## config.mk

```make
export PLATFORM = asap7
export DESIGN_NAME = sar_seq_ctrl
export DESIGN_NICKNAME = d
export VERILOG_FILES = /design/src/rtl/sar_seq_ctrl.sv
export SDC_FILE = /design/constraint.sdc
export NUM_CORES = 1
export LEC_CHECK = 0
export BUFFER_PORTS_ARGS = -buffer_cell BUFx4_ASAP7_75t_R
export CORE_ASPECT_RATIO = 0.75
export CORE_UTILIZATION = 38
export CORNER = TC
export DETAILED_ROUTE_END_ITERATION = 12
export SKIP_CTS_REPAIR_TIMING = 1
export SLEW_MARGIN = 20
export SYNTH_ARGS = -nofsm -noshare
export SYNTH_HDL_FRONTEND = slang
export SYNTH_SLANG_ARGS = --single-unit
```

## constraint.sdc

```tcl
# times in ps, capacitances in fF
create_clock -name CLK -period 385 [get_ports CLK]
set_input_delay 38.5 -clock CLK [delete_from_list [all_inputs] [get_ports CLK]]
set_output_delay 38.5 -clock CLK [all_outputs]
set_load 1 [all_outputs]
```

## src/rtl/sar_seq_ctrl.sv

```systemverilog
// sar_seq_ctrl -- parametrised successive-approximation sequencer.
//
// Walks a SAR conversion: a sample window (SAR_RESET high), then one trial
// per bit from MSB to LSB (one-hot OUTEN), then a one-cycle FINISH where the
// full result, LSB included, appears on DOUT together with a DONE pulse.
//
// Parameters:
//   N_BITS        conversion resolution (2..12)
//   SAMPLE_CYCLES cycles SAR_RESET is held per conversion (1..15)
//   CONTINUOUS    1 = restart after FINISH without waiting for START
//
// Ports:
//   CLK        clock, rising edge
//   RESET      asynchronous active-high reset
//   START      conversion request, looked at in IDLE and FINISH only
//   ABORT      (SAR_SEQ_ABORT_EN only) drop the conversion in SAMPLE/CONVERT
//   VCOMP      comparator decision for the bit currently enabled
//   OUTEN      one-hot trial enable, bit N_BITS-1 = MSB
//   SAR_RESET  high during the sample window
//   BUSY       high in SAMPLE and CONVERT
//   DONE       one-cycle pulse when DOUT is updated
//   DOUT       last completed result, held until the next DONE
//
// Optional feature: define SAR_SEQ_ABORT_EN to add the ABORT input.
//
// All outputs are registered from the next-state value, so nothing on the
// output side depends combinationally on VCOMP or START.

module sar_seq_ctrl #(
    parameter int N_BITS        = 4,
    parameter int SAMPLE_CYCLES = 1,
    parameter int CONTINUOUS    = 0
) (
    input  logic              CLK,
    input  logic              RESET,
    input  logic              START,
`ifdef SAR_SEQ_ABORT_EN
    input  logic              ABORT,
`endif
    input  logic              VCOMP,
    output logic [N_BITS-1:0] OUTEN,
    output logic              SAR_RESET,
    output logic              BUSY,
    output logic              DONE,
    output logic [N_BITS-1:0] DOUT
);

    localparam int KW = $clog2(N_BITS);

    typedef enum logic [1:0] {
        S_IDLE    = 2'd0,
        S_SAMPLE  = 2'd1,
        S_CONVERT = 2'd2,
        S_FINISH  = 2'd3
    } state_t;

    state_t            state_q, state_d;
    logic [KW-1:0]     k_q, k_d;
    logic [3:0]        scnt_q, scnt_d;
    logic [N_BITS-1:0] result_q, result_d;

    logic [N_BITS-1:0] outen_q;
    logic              sar_reset_q;
    logic              busy_q;
    logic              done_q;
    logic [N_BITS-1:0] dout_q;

    logic abort_w;
    logic restart_w;

`ifdef SAR_SEQ_ABORT_EN
    assign abort_w = ABORT;
`else
    assign abort_w = 1'b0;
`endif

    assign restart_w = START || (CONTINUOUS != 0);

    // Next-state, bit index, sample counter and result register.
    always_comb begin
        state_d  = state_q;
        k_d      = k_q;
        scnt_d   = scnt_q;
        result_d = result_q;
        case (state_q)
            S_IDLE: begin
                if (restart_w) begin
                    state_d  = S_SAMPLE;
                    scnt_d   = '0;
                    result_d = '0;
                end
            end
            S_SAMPLE: begin
                if (abort_w) begin
                    state_d = S_IDLE;
                end else if (scnt_q == 4'(SAMPLE_CYCLES - 1)) begin
                    state_d = S_CONVERT;
                    k_d     = KW'(N_BITS - 1);
                end else begin
                    scnt_d = scnt_q + 4'd1;
                end
            end
            S_CONVERT: begin
                if (abort_w) begin
                    state_d = S_IDLE;
                end else begin
                    result_d[k_q] = VCOMP;
                    // k stops at 0 instead of wrapping; FINISH takes over.
                    if (k_q == '0) state_d = S_FINISH;
                    else           k_d     = k_q - KW'(1);
                end
            end
            S_FINISH: begin
                if (restart_w) begin
                    state_d  = S_SAMPLE;
                    scnt_d   = '0;
                    result_d = '0;
                end else begin
                    state_d = S_IDLE;
                end
            end
            default: state_d = S_IDLE;
        endcase
    end

    always_ff @(posedge CLK or posedge RESET) begin
        if (RESET) begin
            state_q     <= S_IDLE;
            k_q         <= '0;
            scnt_q      <= '0;
            result_q    <= '0;
            outen_q     <= '0;
            sar_reset_q <= 1'b0;
            busy_q      <= 1'b0;
            done_q      <= 1'b0;
            dout_q      <= '0;
        end else begin
            state_q     <= state_d;
            k_q         <= k_d;
            scnt_q      <= scnt_d;
            result_q    <= result_d;
            outen_q     <= (state_d == S_CONVERT) ? (N_BITS'(1) << k_d) : '0;
            sar_reset_q <= (state_d == S_SAMPLE);
            busy_q      <= (state_d == S_SAMPLE) || (state_d == S_CONVERT);
            done_q      <= (state_d == S_FINISH);
            // FINISH is only entered from the LSB trial, so result_d already
            // holds the LSB decision and DOUT is valid alongside DONE.
            if (state_d == S_FINISH) dout_q <= result_d;
        end
    end

    assign OUTEN     = outen_q;
    assign SAR_RESET = sar_reset_q;
    assign BUSY      = busy_q;
    assign DONE      = done_q;
    assign DOUT      = dout_q;

endmodule

```

==> metrics.txt, run 1 <==
# TYPE chip_impl_metric gauge
chip_impl_metric{name="area_used_by_multi_input_combinational_logic",unit="sq um"} 6.226
chip_impl_metric{name="die_x",unit="um"} 9.666
chip_impl_metric{name="synthAdderAreaFrac",unit="%"} 0.7833
chip_impl_metric{name="clk-insertion-delay-late",unit="ps"} 48
chip_impl_metric{name="final_net_count",unit=""} 154
chip_impl_info{name="dominant_combinational_cell_family_by_area_after_synthesis",value="simple AND/OR/NAND/NOR gates"} 1
chip_impl_info{name="critical_path.endpoint_type",value="register"} 1
chip_impl_metric{name="synth.ff_latch_count",unit=""} 22
chip_impl_metric{name="grt_first_pass_wirelength",unit="um"} 463
chip_impl_metric{name="slew_headroom",unit="%"} 42.76
chip_impl_metric{name="detail_route.iter0.violations",unit=""} 18
chip_impl_metric{name="die_area",unit="sq um"} 74.91
chip_impl_metric{name="syn_area",unit="sq um"} 16.75
chip_impl_metric{name="hold_viol",unit=""} 0
chip_impl_info{name="outcome",value="completed"} 1
chip_impl_metric{name="synth-seq-area-share",unit="%"} 49.78
chip_impl_metric{name="floorplan.die.height",unit="um"} 7.750
chip_impl_metric{name="seq_area",unit="sq um"} 8.340
chip_impl_metric{name="grt_pass1_vias",unit=""} 1027
chip_impl_info{name="synthFlopType",value="DFFASRHQNx1"} 1
chip_impl_metric{name="first_pass_iters",unit=""} 4
chip_impl_metric{name="max_freq",unit="GHz"} 3.727
chip_impl_metric{name="routed_via_density",unit=""} 5.712
chip_impl_metric{name="htreeDepth",unit=""} 1
chip_impl_metric{name="timing_worst_slew_pin_value",unit="ps"} 183.2
chip_impl_info{name="cts_root_buf",value="BUFx2"} 1
chip_impl_metric{name="post_synth.cell_area_avg",unit="sq um"} 0.1420
chip_impl_metric{name="clock-sinks",unit=""} 22
chip_impl_metric{name="synth_to_layout_area_growth",unit="%"} 17.67
chip_impl_metric{name="filler_cell_count",unit=""} 231
chip_impl_info{name="cell_by_cell_trace_of_the_critical_path",value="INVx1 > MAJx2 > AO21x1 > AO32x1"} 1
chip_impl_metric{name="ant_nets",unit=""} 0
chip_impl_metric{name="power_per_cell_area",unit="nW/um^2"} 14430
chip_impl_metric{name="cts_made_buffers",unit=""} 3
chip_impl_metric{name="crit_fanout",unit=""} 13
chip_impl_metric{name="final_max_slew_violation_count",unit=""} 0
chip_impl_metric{name="port_buffers",unit=""} 14
chip_impl_metric{name="synth-xor-area-share",unit="%"} 0
chip_impl_metric{name="boundaryPins",unit=""} 15
chip_impl_info{name="hold_path.class",value="in -> reg"} 1
chip_impl_metric{name="maxCapViolations",unit=""} 0
chip_impl_metric{name="detailed_placement_hpwl",unit="um"} 194.4
chip_impl_metric{name="placementRows",unit=""} 21
chip_impl_metric{name="critPathMaxStageDelay",unit="ps"} 102
chip_impl_metric{name="grt.total_usage",unit="%"} 4.779
chip_impl_metric{name="fraction_of_the_mapped_netlist_area_in_compound_gates",unit="%"} 17.93
chip_impl_metric{name="arr_time_crit_path",unit="ps"} 300
chip_impl_metric{name="gr-total-overflow",unit=""} 0
chip_impl_info{name="critPathKind",value="reg -> reg"} 1
chip_impl_metric{name="clkTransAtPathRegs",unit="ps"} 37
chip_impl_metric{name="final_period_demand_of_the_worst_path",unit="ps"} 268.3
chip_impl_metric{name="async_flop_share",unit="%"} 100.0
chip_impl_metric{name="leakage",unit="nW"} 12.46
chip_impl_metric{name="required_time_worst_endpoint",unit="ps"} 417
chip_impl_metric{name="drc",unit=""} 0
chip_impl_metric{name="via_count",unit=""} 1091
chip_impl_metric{name="power.ir.vdd_worst",unit="uV"} 4329
chip_impl_metric{name="ys.warnings.count",unit=""} 1
chip_impl_metric{name="drive_gt1_share",unit="%"} 21.48
chip_impl_metric{name="placer_congestion",unit=""} 0.4693
chip_impl_metric{name="synth_simple_gate_area_share",unit="%"} 18.45
chip_impl_metric{name="routed_wire_length_per_instance",unit="um"} 1.361
chip_impl_metric{name="finalSetupTns",unit="ps"} 0
chip_impl_metric{name="grt_start_max_net_pins",unit=""} 23
chip_impl_metric{name="number_of_antenna_repair_diodes",unit=""} 0
chip_impl_metric{name="design.core.area",unit="sq um"} 43.17
chip_impl_info{name="cts_tree",value="built"} 1
chip_impl_metric{name="ctsLongestPathBuffers",unit=""} 2
chip_impl_info{name="setup_repair_after_global_routing_missed_its_margin",value="false"} 1
chip_impl_metric{name="synth.lib_cells_used.distinct",unit=""} 27
chip_impl_metric{name="synthCells",unit=""} 118
chip_impl_metric{name="finalPower",unit="mW"} 0.2845
chip_impl_info{name="cp-start-kind",value="register"} 1
chip_impl_metric{name="clock_skew",unit="ps"} 4.384
chip_impl_info{name="crit_slowest_cell",value="DFFASRHQNx1"} 1
chip_impl_metric{name="initial_standard_cell_utilization_of_the_core",unit="%"} 38.80
chip_impl_metric{name="final.period_utilization",unit="%"} 69.69
chip_impl_metric{name="setup_viol",unit=""} 0
chip_impl_metric{name="totalWireLength",unit="um"} 260
-- report_power, final --
group	switching, mW	internal, mW	total, mW
sequential	0.0238	0.0900	0.114
combinational	0.0655	0.0686	0.134
clock	0.0198	0.0168	0.0366
total	0.109	0.175	0.284
-- final timing paths --
kind / from / endpoint / slack [ps] / cells after the start
max in group asynchronous: RESET / result_q[2] / 313 / 2
worst max register to register: state_q[0] / result_q[3] / 117 / 4
min in group asynchronous: RESET / scnt_q[0] / 38 / 2
worst min register to register: scnt_q[1] / scnt_q[1] / 66 / 1
worst min-delay path: VCOMP / DOUT[0] / 13 / 2
worst max-delay path: state_q[0] / result_q[3] / 117 / 4
-- Yosys cell counts (all sizes together) (2+ instances only) --
library cell | instances | area (sq um)
NOR2 | 5 | 0.4374
OR2 | 3 | 0.2624
AND3 | 7 | 0.6124
NAND2 | 4 | 0.3499
OAI21 | 2 | 0.2333
DFFASRHQN | 22 | 8.340
BUF | 8 | 1.006
OR4 | 2 | 0.2041
AO21 | 13 | 1.137
AND4 | 2 | 0.2041
INV | 25 | 1.137
OA21 | 5 | 0.5103
AND2 | 4 | 0.4082
AO32 | 4 | 0.4666
OR5 | 3 | 0.3499
OR3 | 3 | 0.2624
-- cell usage in the layout (no fill, tap or decap), types with 4 or more instances in the layout --
master | synthesis | layout
AND3x1 | 7 | 7
AO21x1 | 13 | 13
AO32x1 | 4 | 4
BUFx4 | 0 | 14
DFFASRHQNx1 | 22 | 22
INVx1 | 24 | 24
NAND2x1 | 4 | 4
NOR2x1 | 5 | 5
OA21x2 | 5 | 5
TIEHIx1 | 1 | 22
-- state kept, by name, summed over array words and instances (netlist names) --
register,cells
k_q,2
DONE,1
BUSY,1
SAR_RESET,1
scnt_q,4
result_q,3
DOUT,4
state_q,2
OUTEN,4
-- layout make-up --
type | count | area share, %
timing repair buffer | 14 | 7.249
clock buffer | 4 | 1.997
tap | 42 | 6.213
inverter | 25 | 5.769
multi-input combinational | 62 | 31.58
tie | 22 | 4.882
sequential | 22 | 42.31
-- logic make-up after synthesis --
group / count (synthesis)
AO/OA/AOI/OAI: 28
other: 1
AND/OR/NAND/NOR: 33
adder cells (fa/ha/maj): 1
buffers and inverters: 33
flip-flops: 22
-- metal layers --
layer / global-route usage (%) / wire length [um]
M7: 0 / 0
M2: 11.30 / 109
M5: 1.004 / 5
M4: 2.322 / 25
M3: 8.890 / 119
M6: 0 / 0
-- worst max-delay path, delay by kind of cell, from the launching register on --
| kind | cells | cell delay [ps] |
|---|---|---|
| compound gates | 2 | 42 |
| fa+ha+maj | 1 | 43 |
| buf+inv | 1 | 65 |
| flops | 1 | 102 |
-- through the flow --
stage / hold slack [ps] / utilization (%) / setup WS, ps / instances / cell area [sq um]
after floorplan: 46.40 / - / 179.5 / 139 / 17.67
after global placement: 67.58 / 44.75 / 126.2 / 187 / 19.32
after detailed placement: 67.83 / 44.75 / 122.5 / 187 / 19.32
after CTS: 11.77 / 45.66 / 118.4 / 191 / 19.71
after global routing: 10.64 / 45.66 / 104.4 / 191 / 19.71
final: 12.64 / 45.66 / 116.7 / 191 / 19.71
(Power assumes the default switching activity.)
==> run 2, diff against run 1 <==
==> constraint.sdc (replaced) <==
# times in ps, capacitances in fF
create_clock -name CLK -period 270 [get_ports CLK]
set_input_delay 27 -clock CLK [delete_from_list [all_inputs] [get_ports CLK]]
set_output_delay 27 -clock CLK [all_outputs]
set_load 1 [all_outputs]
==> run 2 against run 1 <==
Effect of this change:
- global-route usage barely moved
- power up 40%
- routed wire length up 1.2%
- sequential power increased by 32%
- highest routed layer unchanged
- die area stayed put
- critical endpoint is now result_q[1]
==> metrics.txt, run 2 (synthesized netlist as in run 1, its figures left out) <==
# TYPE chip_impl_metric gauge
chip_impl_info{name="cts_tree",value="built"} 1
chip_impl_metric{name="cts_made_buffers",unit=""} 3
chip_impl_metric{name="design.core.area",unit="sq um"} 43.17
chip_impl_info{name="cts_root_buf",value="BUFx2"} 1
chip_impl_metric{name="initial_standard_cell_utilization_of_the_core",unit="%"} 38.80
chip_impl_metric{name="final.period_utilization",unit="%"} 80.59
chip_impl_metric{name="ctsLongestPathBuffers",unit=""} 2
chip_impl_metric{name="die_x",unit="um"} 9.666
chip_impl_metric{name="htreeDepth",unit=""} 1
chip_impl_metric{name="boundaryPins",unit=""} 15
chip_impl_info{name="worst_setup_path_startpoint",value="k_q[0]"} 1
chip_impl_metric{name="timing_worst_slew_pin_value",unit="ps"} 183.9
chip_impl_metric{name="hold_viol",unit=""} 0
chip_impl_info{name="final_cell_mix",value="INVx1, DFFASRHQNx1, TIEHIx1"} 1
chip_impl_info{name="setup_repair_after_global_routing_missed_its_margin",value="false"} 1
chip_impl_metric{name="final_net_count",unit=""} 156
chip_impl_metric{name="clkTransAtPathRegs",unit="ps"} 34
chip_impl_info{name="r2r_start",value="k_q[0]"} 1
chip_impl_metric{name="ant_nets",unit=""} 0
chip_impl_info{name="critPathKind",value="reg -> reg"} 1
chip_impl_metric{name="drive_gt1_share",unit="%"} 22.00
chip_impl_metric{name="arr_time_crit_path",unit="ps"} 250
chip_impl_info{name="hold_path.class",value="in -> reg"} 1
chip_impl_info{name="critical_path.endpoint",value="result_q[1]"} 1
chip_impl_info{name="crit_path_max_delay_family",value="flip-flops"} 1
chip_impl_info{name="cell_by_cell_trace_of_the_critical_path",value="INVx1 > NAND2x1 > AO21x1 > AO32x1"} 1
chip_impl_info{name="crit_slowest_cell",value="DFFASRHQNx1"} 1
chip_impl_metric{name="power.ir.vdd_worst",unit="uV"} 5947
chip_impl_metric{name="final_max_slew_violation_count",unit=""} 0
chip_impl_metric{name="gr-total-overflow",unit=""} 0
chip_impl_info{name="outcome",value="completed"} 1
chip_impl_metric{name="setup_viol",unit=""} 0
chip_impl_info{name="cp-start-kind",value="register"} 1
chip_impl_metric{name="first_pass_iters",unit=""} 4
chip_impl_metric{name="critPathMaxStageDelay",unit="ps"} 91
chip_impl_metric{name="cp.depth",unit=""} 4
chip_impl_metric{name="placementRows",unit=""} 21
chip_impl_metric{name="detailed_placement_hpwl",unit="um"} 202.2
chip_impl_info{name="critical_path.endpoint_type",value="register"} 1
chip_impl_metric{name="routed_wire_length_per_instance",unit="um"} 1.370
chip_impl_metric{name="final_period_demand_of_the_worst_path",unit="ps"} 217.6
chip_impl_metric{name="floorplan.die.height",unit="um"} 7.750
chip_impl_metric{name="crit_fanout",unit=""} 8
chip_impl_metric{name="slew_headroom",unit="%"} 42.53
chip_impl_metric{name="grt_start_max_net_pins",unit=""} 23
chip_impl_metric{name="maxCapViolations",unit=""} 0
chip_impl_metric{name="placer_congestion",unit=""} 0.4957
chip_impl_metric{name="detail_route.iter0.violations",unit=""} 41
chip_impl_metric{name="totalWireLength",unit="um"} 263
chip_impl_metric{name="filler_cell_count",unit=""} 235
chip_impl_metric{name="cp_num_buf_inv",unit=""} 1
chip_impl_metric{name="required_time_worst_endpoint",unit="ps"} 302
chip_impl_metric{name="port_buffers",unit=""} 14
chip_impl_metric{name="clock_skew",unit="ps"} 3.839
chip_impl_metric{name="max_freq",unit="GHz"} 4.596
chip_impl_metric{name="reg2reg_slack",unit="ps"} 52
chip_impl_metric{name="die_area",unit="sq um"} 74.91
chip_impl_metric{name="whs",unit="ps"} 4.108
chip_impl_metric{name="reg2regPathDepth",unit=""} 4
chip_impl_metric{name="via_count",unit=""} 1106
chip_impl_metric{name="number_of_antenna_repair_diodes",unit=""} 0
chip_impl_metric{name="power_per_cell_area",unit="nW/um^2"} 20260
chip_impl_metric{name="clk-insertion-delay-late",unit="ps"} 46
chip_impl_metric{name="synth_to_layout_area_growth",unit="%"} 17.67
chip_impl_metric{name="grt_first_pass_wirelength",unit="um"} 449
chip_impl_metric{name="finalSetupTns",unit="ps"} 0
chip_impl_metric{name="clock-sinks",unit=""} 22
chip_impl_metric{name="leakage",unit="nW"} 12.44
chip_impl_metric{name="grt_pass1_vias",unit=""} 998
chip_impl_metric{name="routed_via_density",unit=""} 5.760
chip_impl_metric{name="grt.total_usage",unit="%"} 4.748
chip_impl_info{name="most_frequent_standard_cell_in_the_layout_excluding_fill_and_tap_cells",value="INVx1"} 1
chip_impl_info{name="critical_path.reg2reg.endpoint",value="result_q[1]"} 1
chip_impl_metric{name="drc",unit=""} 0
==> run 2: how the worst min path moves through the flow <==
stage | start | endpoint | depth (start not counted)
after detailed placement | VCOMP | DOUT[0] | 2
after global routing | VCOMP | DOUT[0] | 2
after floorplan | VCOMP | DOUT[0] | 1
after global placement | VCOMP | DOUT[0] | 2
after CTS | VCOMP | DOUT[0] | 2
final | VCOMP | DOUT[0] | 2
==> run 2: report_power, final <==
group	internal (mW)	switching [mW]	total (mW)
Sequential	0.128	0.0211	0.150
Clock	0.0117	0.0263	0.0379
Combinational	0.103	0.109	0.212
Total	0.243	0.157	0.399
==> run 2: area by class of cell <==
class	instances	area (sq um)	area share [%]
inverters	25	1.137	5.769
flip-flops and latches	22	8.340	42.31
tie cells	22	0.9623	4.882
repair buffers	16	1.604	8.136
multi-input cells	62	6.226	31.58
well taps	42	1.225	6.213
clock buffers	3	0.2187	1.109
==> run 2: metrics by stage <==
| stage | cell area, sq um | std cells | setup WS (ps) | power, mW | utilization, % |
|---|---|---|---|---|---|
| 4_1_cts | 19.71 | 192 | 54.01 | 0.4014 | 45.66 |
| 2_1_floorplan | 17.67 | 139 | 64.47 | 0.3389 | - |
| 6_report | 19.71 | 192 | 52.41 | 0.3994 | 45.66 |
| 3_5_place_dp | 19.49 | 189 | 54.87 | 0.3646 | 45.15 |
| 5_1_grt | 19.71 | 192 | 47.78 | 0.4167 | 45.66 |
| 3_3_place_gp | 19.49 | 189 | 60.08 | 0.3643 | 45.15 |
==> run 2: per-layer routing <==
| layer | track usage (%) | routed length, um | vias up |
|---|---|---|---|
| M2 | 11.13 | 109 | 610 |
| M1 | - | - | 431 |
| M6 | 0 | 0 | 0 |
| M4 | 2.435 | 24 | 7 |
| M5 | 0.9445 | 4 | 0 |
| M7 | 0 | 0 | - |
| M3 | 8.846 | 125 | 58 |
==> run 3, diff against run 2 <==
--- a/config.mk
+++ b/config.mk
@@ -5,6 +5,7 @@
 export SDC_FILE = /design/constraint.sdc
 export NUM_CORES = 1
 export LEC_CHECK = 0
+export ABC_AREA = 1
 export BUFFER_PORTS_ARGS = -buffer_cell BUFx4_ASAP7_75t_R
 export CORE_ASPECT_RATIO = 0.75
 export CORE_UTILIZATION = 38
==> constraint.sdc (replaced) <==
# times in ps, capacitances in fF
create_clock -name CLK -period 180 [get_ports CLK]
set_input_delay 18 -clock CLK [delete_from_list [all_inputs] [get_ports CLK]]
set_output_delay 18 -clock CLK [all_outputs]
set_load 1 [all_outputs]
==> run 3 against run 2 <==
Effect of this change:
- the flow now finishes with violations (negative setup slack)
- worst setup slack worse by 100 ps
- clock-buffer cell count did not move
- flip-flop and latch count is the same
- critical endpoint is now BUSY
- largest cell class unchanged
==> metrics.txt, run 3 <==
# TYPE chip_impl_metric gauge
chip_impl_metric{name="synth.ff_latch_count",unit=""} 22
chip_impl_metric{name="routed_wire_length_per_instance",unit="um"} 1.218
chip_impl_metric{name="grt.total_usage",unit="%"} 5.122
chip_impl_metric{name="synthCells",unit=""} 124
chip_impl_info{name="cp-start-kind",value="register"} 1
chip_impl_metric{name="number_of_antenna_repair_diodes",unit=""} 0
chip_impl_metric{name="grt_start_max_net_pins",unit=""} 23
chip_impl_metric{name="synth_to_layout_area_growth",unit="%"} 38.38
chip_impl_metric{name="clock-sinks",unit=""} 22
chip_impl_metric{name="floorplan.die.height",unit="um"} 7.879
chip_impl_metric{name="clock_skew",unit="ps"} 4.398
chip_impl_info{name="setup_repair_after_global_routing_missed_its_margin",value="true"} 1
chip_impl_metric{name="clkTransAtPathRegs",unit="ps"} 36
chip_impl_metric{name="boundaryPins",unit=""} 15
chip_impl_info{name="critical_path.endpoint_type",value="register"} 1
chip_impl_metric{name="synth-seq-area-share",unit="%"} 47.63
chip_impl_metric{name="power.ir.vdd_worst",unit="uV"} 9601
chip_impl_metric{name="finalSetupTns",unit="ps"} -736.4
chip_impl_info{name="most_frequent_standard_cell_in_the_layout_excluding_fill_and_tap_cells",value="BUFx3"} 1
chip_impl_metric{name="detail_route.iter0.violations",unit=""} 22
chip_impl_info{name="critPathKind",value="reg -> reg"} 1
chip_impl_metric{name="port_buffers",unit=""} 14
chip_impl_metric{name="clk-insertion-delay-late",unit="ps"} 47
chip_impl_metric{name="detailed_placement_hpwl",unit="um"} 219.1
chip_impl_metric{name="post_synth.cell_area_avg",unit="sq um"} 0.1412
chip_impl_metric{name="synthAdderAreaFrac",unit="%"} 0
chip_impl_metric{name="maxCapViolations",unit=""} 0
chip_impl_metric{name="die_x",unit="um"} 9.838
chip_impl_metric{name="initial_standard_cell_utilization_of_the_core",unit="%"} 39.72
chip_impl_metric{name="totalWireLength",unit="um"} 285
chip_impl_metric{name="hold_viol",unit=""} 0
chip_impl_metric{name="htreeDepth",unit=""} 1
chip_impl_metric{name="netlist.area_leader.share",unit="%"} 47.63
chip_impl_metric{name="critPathMaxStageDelay",unit="ps"} 75
chip_impl_info{name="final_cell_mix",value="BUFx3, DFFASRHQNx1, TIEHIx1, INVx1, NOR2x1"} 1
chip_impl_info{name="most_repeated_cell_in_the_gate_level_netlist_after_synthesis",value="INVx1"} 1
chip_impl_metric{name="max_freq",unit="GHz"} 4.331
chip_impl_metric{name="die_area",unit="sq um"} 77.51
chip_impl_info{name="dominant_combinational_cell_family_by_area_after_synthesis",value="simple AND/OR/NAND/NOR gates"} 1
chip_impl_metric{name="synth.lib_cells_used.distinct",unit=""} 17
chip_impl_metric{name="routed_via_density",unit=""} 4.966
chip_impl_metric{name="synth_simple_gate_area_share",unit="%"} 26.81
chip_impl_info{name="synthFlopType",value="DFFASRHQNx1"} 1
chip_impl_info{name="cts_tree",value="built"} 1
chip_impl_metric{name="crit_fanout",unit=""} 4
chip_impl_metric{name="final_net_count",unit=""} 198
chip_impl_metric{name="async_flop_share",unit="%"} 100.0
chip_impl_metric{name="slew_headroom",unit="%"} 76.27
chip_impl_metric{name="gr-total-overflow",unit=""} 0
chip_impl_info{name="cts_root_buf",value="BUFx2"} 1
chip_impl_metric{name="final_period_demand_of_the_worst_path",unit="ps"} 230.9
chip_impl_metric{name="cp_num_buf_inv",unit=""} 3
chip_impl_info{name="post_synth_most_frequent_cells",value="INVx1, DFFASRHQNx1, NOR2x1"} 1
chip_impl_metric{name="grt_pass1_vias",unit=""} 1145
chip_impl_info{name="worst_setup_path_startpoint",value="state_q[1]"} 1
chip_impl_metric{name="ant_nets",unit=""} 0
chip_impl_metric{name="ctsLongestPathBuffers",unit=""} 2
chip_impl_metric{name="required_time_worst_endpoint",unit="ps"} 212
chip_impl_metric{name="placer_congestion",unit=""} 0.4750
chip_impl_metric{name="syn_area",unit="sq um"} 17.51
chip_impl_metric{name="arr_time_crit_path",unit="ps"} 263
chip_impl_metric{name="synth-xor-area-share",unit="%"} 0.9992
chip_impl_info{name="synth.top_cells.by_area",value="DFFASRHQNx1, NOR2x1, OAI21x1, NAND2x2, INVx1"} 1
chip_impl_metric{name="via_count",unit=""} 1162
chip_impl_metric{name="ys.warnings.count",unit=""} 1
chip_impl_info{name="yosys.area.top_type",value="DFFASRHQNx1"} 1
chip_impl_metric{name="drive_gt1_share",unit="%"} 36.98
chip_impl_metric{name="cts_made_buffers",unit=""} 3
chip_impl_info{name="cell_by_cell_trace_of_the_critical_path",value="BUFx3 > NOR2x2 > BUFx4f > AOI21x1 > BUFx6f > XOR2x1"} 1
chip_impl_metric{name="power_per_cell_area",unit="nW/um^2"} 35330
chip_impl_metric{name="whs",unit="ps"} 15.11
chip_impl_metric{name="m2Wirelength",unit="um"} 117
chip_impl_info{name="r2r_start",value="state_q[1]"} 1
chip_impl_metric{name="fraction_of_the_mapped_netlist_area_in_compound_gates",unit="%"} 16.24
chip_impl_metric{name="final.period_utilization",unit="%"} 128.3
chip_impl_metric{name="design.core.area",unit="sq um"} 44.09
chip_impl_metric{name="m4WireLength",unit="um"} 13
chip_impl_metric{name="grt_first_pass_wirelength",unit="um"} 506
chip_impl_metric{name="leakage",unit="nW"} 19.07
chip_impl_metric{name="timing_worst_slew_pin_value",unit="ps"} 75.92
chip_impl_info{name="outcome",value="complete, but fails checks"} 1
chip_impl_metric{name="final_max_slew_violation_count",unit=""} 0
chip_impl_metric{name="final.setup.worst_slack",unit="ps"} -50.91
chip_impl_metric{name="first_pass_iters",unit=""} 3
chip_impl_info{name="crit_slowest_cell",value="DFFASRHQNx1"} 1
chip_impl_info{name="violated_checks",value="negative setup slack"} 1
chip_impl_metric{name="drc",unit=""} 0
chip_impl_metric{name="detailroute.wirelength.m3",unit="um"} 146
chip_impl_metric{name="placementRows",unit=""} 21
chip_impl_metric{name="setup_viol",unit=""} 20
chip_impl_info{name="hold_path.class",value="in -> reg"} 1
chip_impl_info{name="crit_path_max_delay_family",value="buffers and inverters"} 1
chip_impl_info{name="hold_path.startpoint",value="VCOMP"} 1
[run 3: cell types whose count changed after synthesis, moves of 4 or more]
cell     previous run  this run
AO32x1              4         0
OA21x2              5         1
NOR2x1              5        18
AO21x1             13         6
OAI21x1             2        12
NAND2x2             0         7
AND3x1              7         0
NAND2x1             4        11
AOI21x1             0         7
[run 3: path summary, 6_finish.rpt]
| check | to | slack (ps) | depth (start not counted) |
|---|---|---|---|
| worst max-delay path | BUSY | -51 | 6 |
| worst min-delay path | DOUT[0] | 15 | 3 |
| worst max register to register | BUSY | -51 | 6 |
| worst min register to register | DOUT[2] | 54 | 1 |
| max in group asynchronous | SAR_RESET | 139 | 4 |
| min in group asynchronous | DONE | 18 | 4 |
[run 3: logic make-up (layout without fill, tap and decap cells)]
kind of cell / Yosys count / after routing
xor+xnor: 1 / 1
buf+inv: 27 / 73
flops: 22 / 22
simple gates: 47 / 48
compound gates: 26 / 26
other cells: 1 / 22
[run 3: layout make-up]
class / count / area (sq um)
flip-flops and latches: 22 / 8.340
multi-input cells: 75 / 7.975
clock buffers: 3 / 0.2187
tie cells: 22 / 0.9623
repair buffers: 44 / 4.228
fillers: 243 / 19.86
inverters: 26 / 1.283
well taps: 42 / 1.225
[run 3: where the power goes]
group | internal [mW] | leakage [nW] | switching (mW)
clock | 0.0175 | 0.205 | 0.0413
combinational | 0.267 | 15.2 | 0.287
sequential | 0.205 | 3.71 | 0.0381
total | 0.490 | 19.1 | 0.367
[run 3: worst min-delay path: stages]
cell and delay, ps:
BUFx2 15, BUFx4 27, AO21x1 22
[run 3: routing by layer]
layer | track usage, % | vias to the layer above | share of wire [%]
M1 | - | 486 | -
M2 | 10.50 | 628 | 41
M3 | 11.32 | 40 | 51
M4 | 1.877 | 8 | 4.6
M5 | 1.214 | 0 | 3.2
M6 | 0 | 0 | 0
M7 | 0 | - | 0
[run 3: per-stage QoR]
step | cells | worst slack, ps | power [mW] | utilization [%] | instance area (sq um)
final | 234 | -50.91 | 0.8560 | 54.96 | 24.23
after floorplan | 145 | -50.61 | 0.5956 | - | 18.43
after detailed placement | 223 | -51.02 | 0.7569 | 52.18 | 23.01
after CTS | 226 | -53.00 | 0.8164 | 52.68 | 23.23
after global routing | 234 | -57.98 | 0.8942 | 54.96 | 24.23
after global placement | 223 | -45.21 | 0.7504 | 52.18 | 23.01
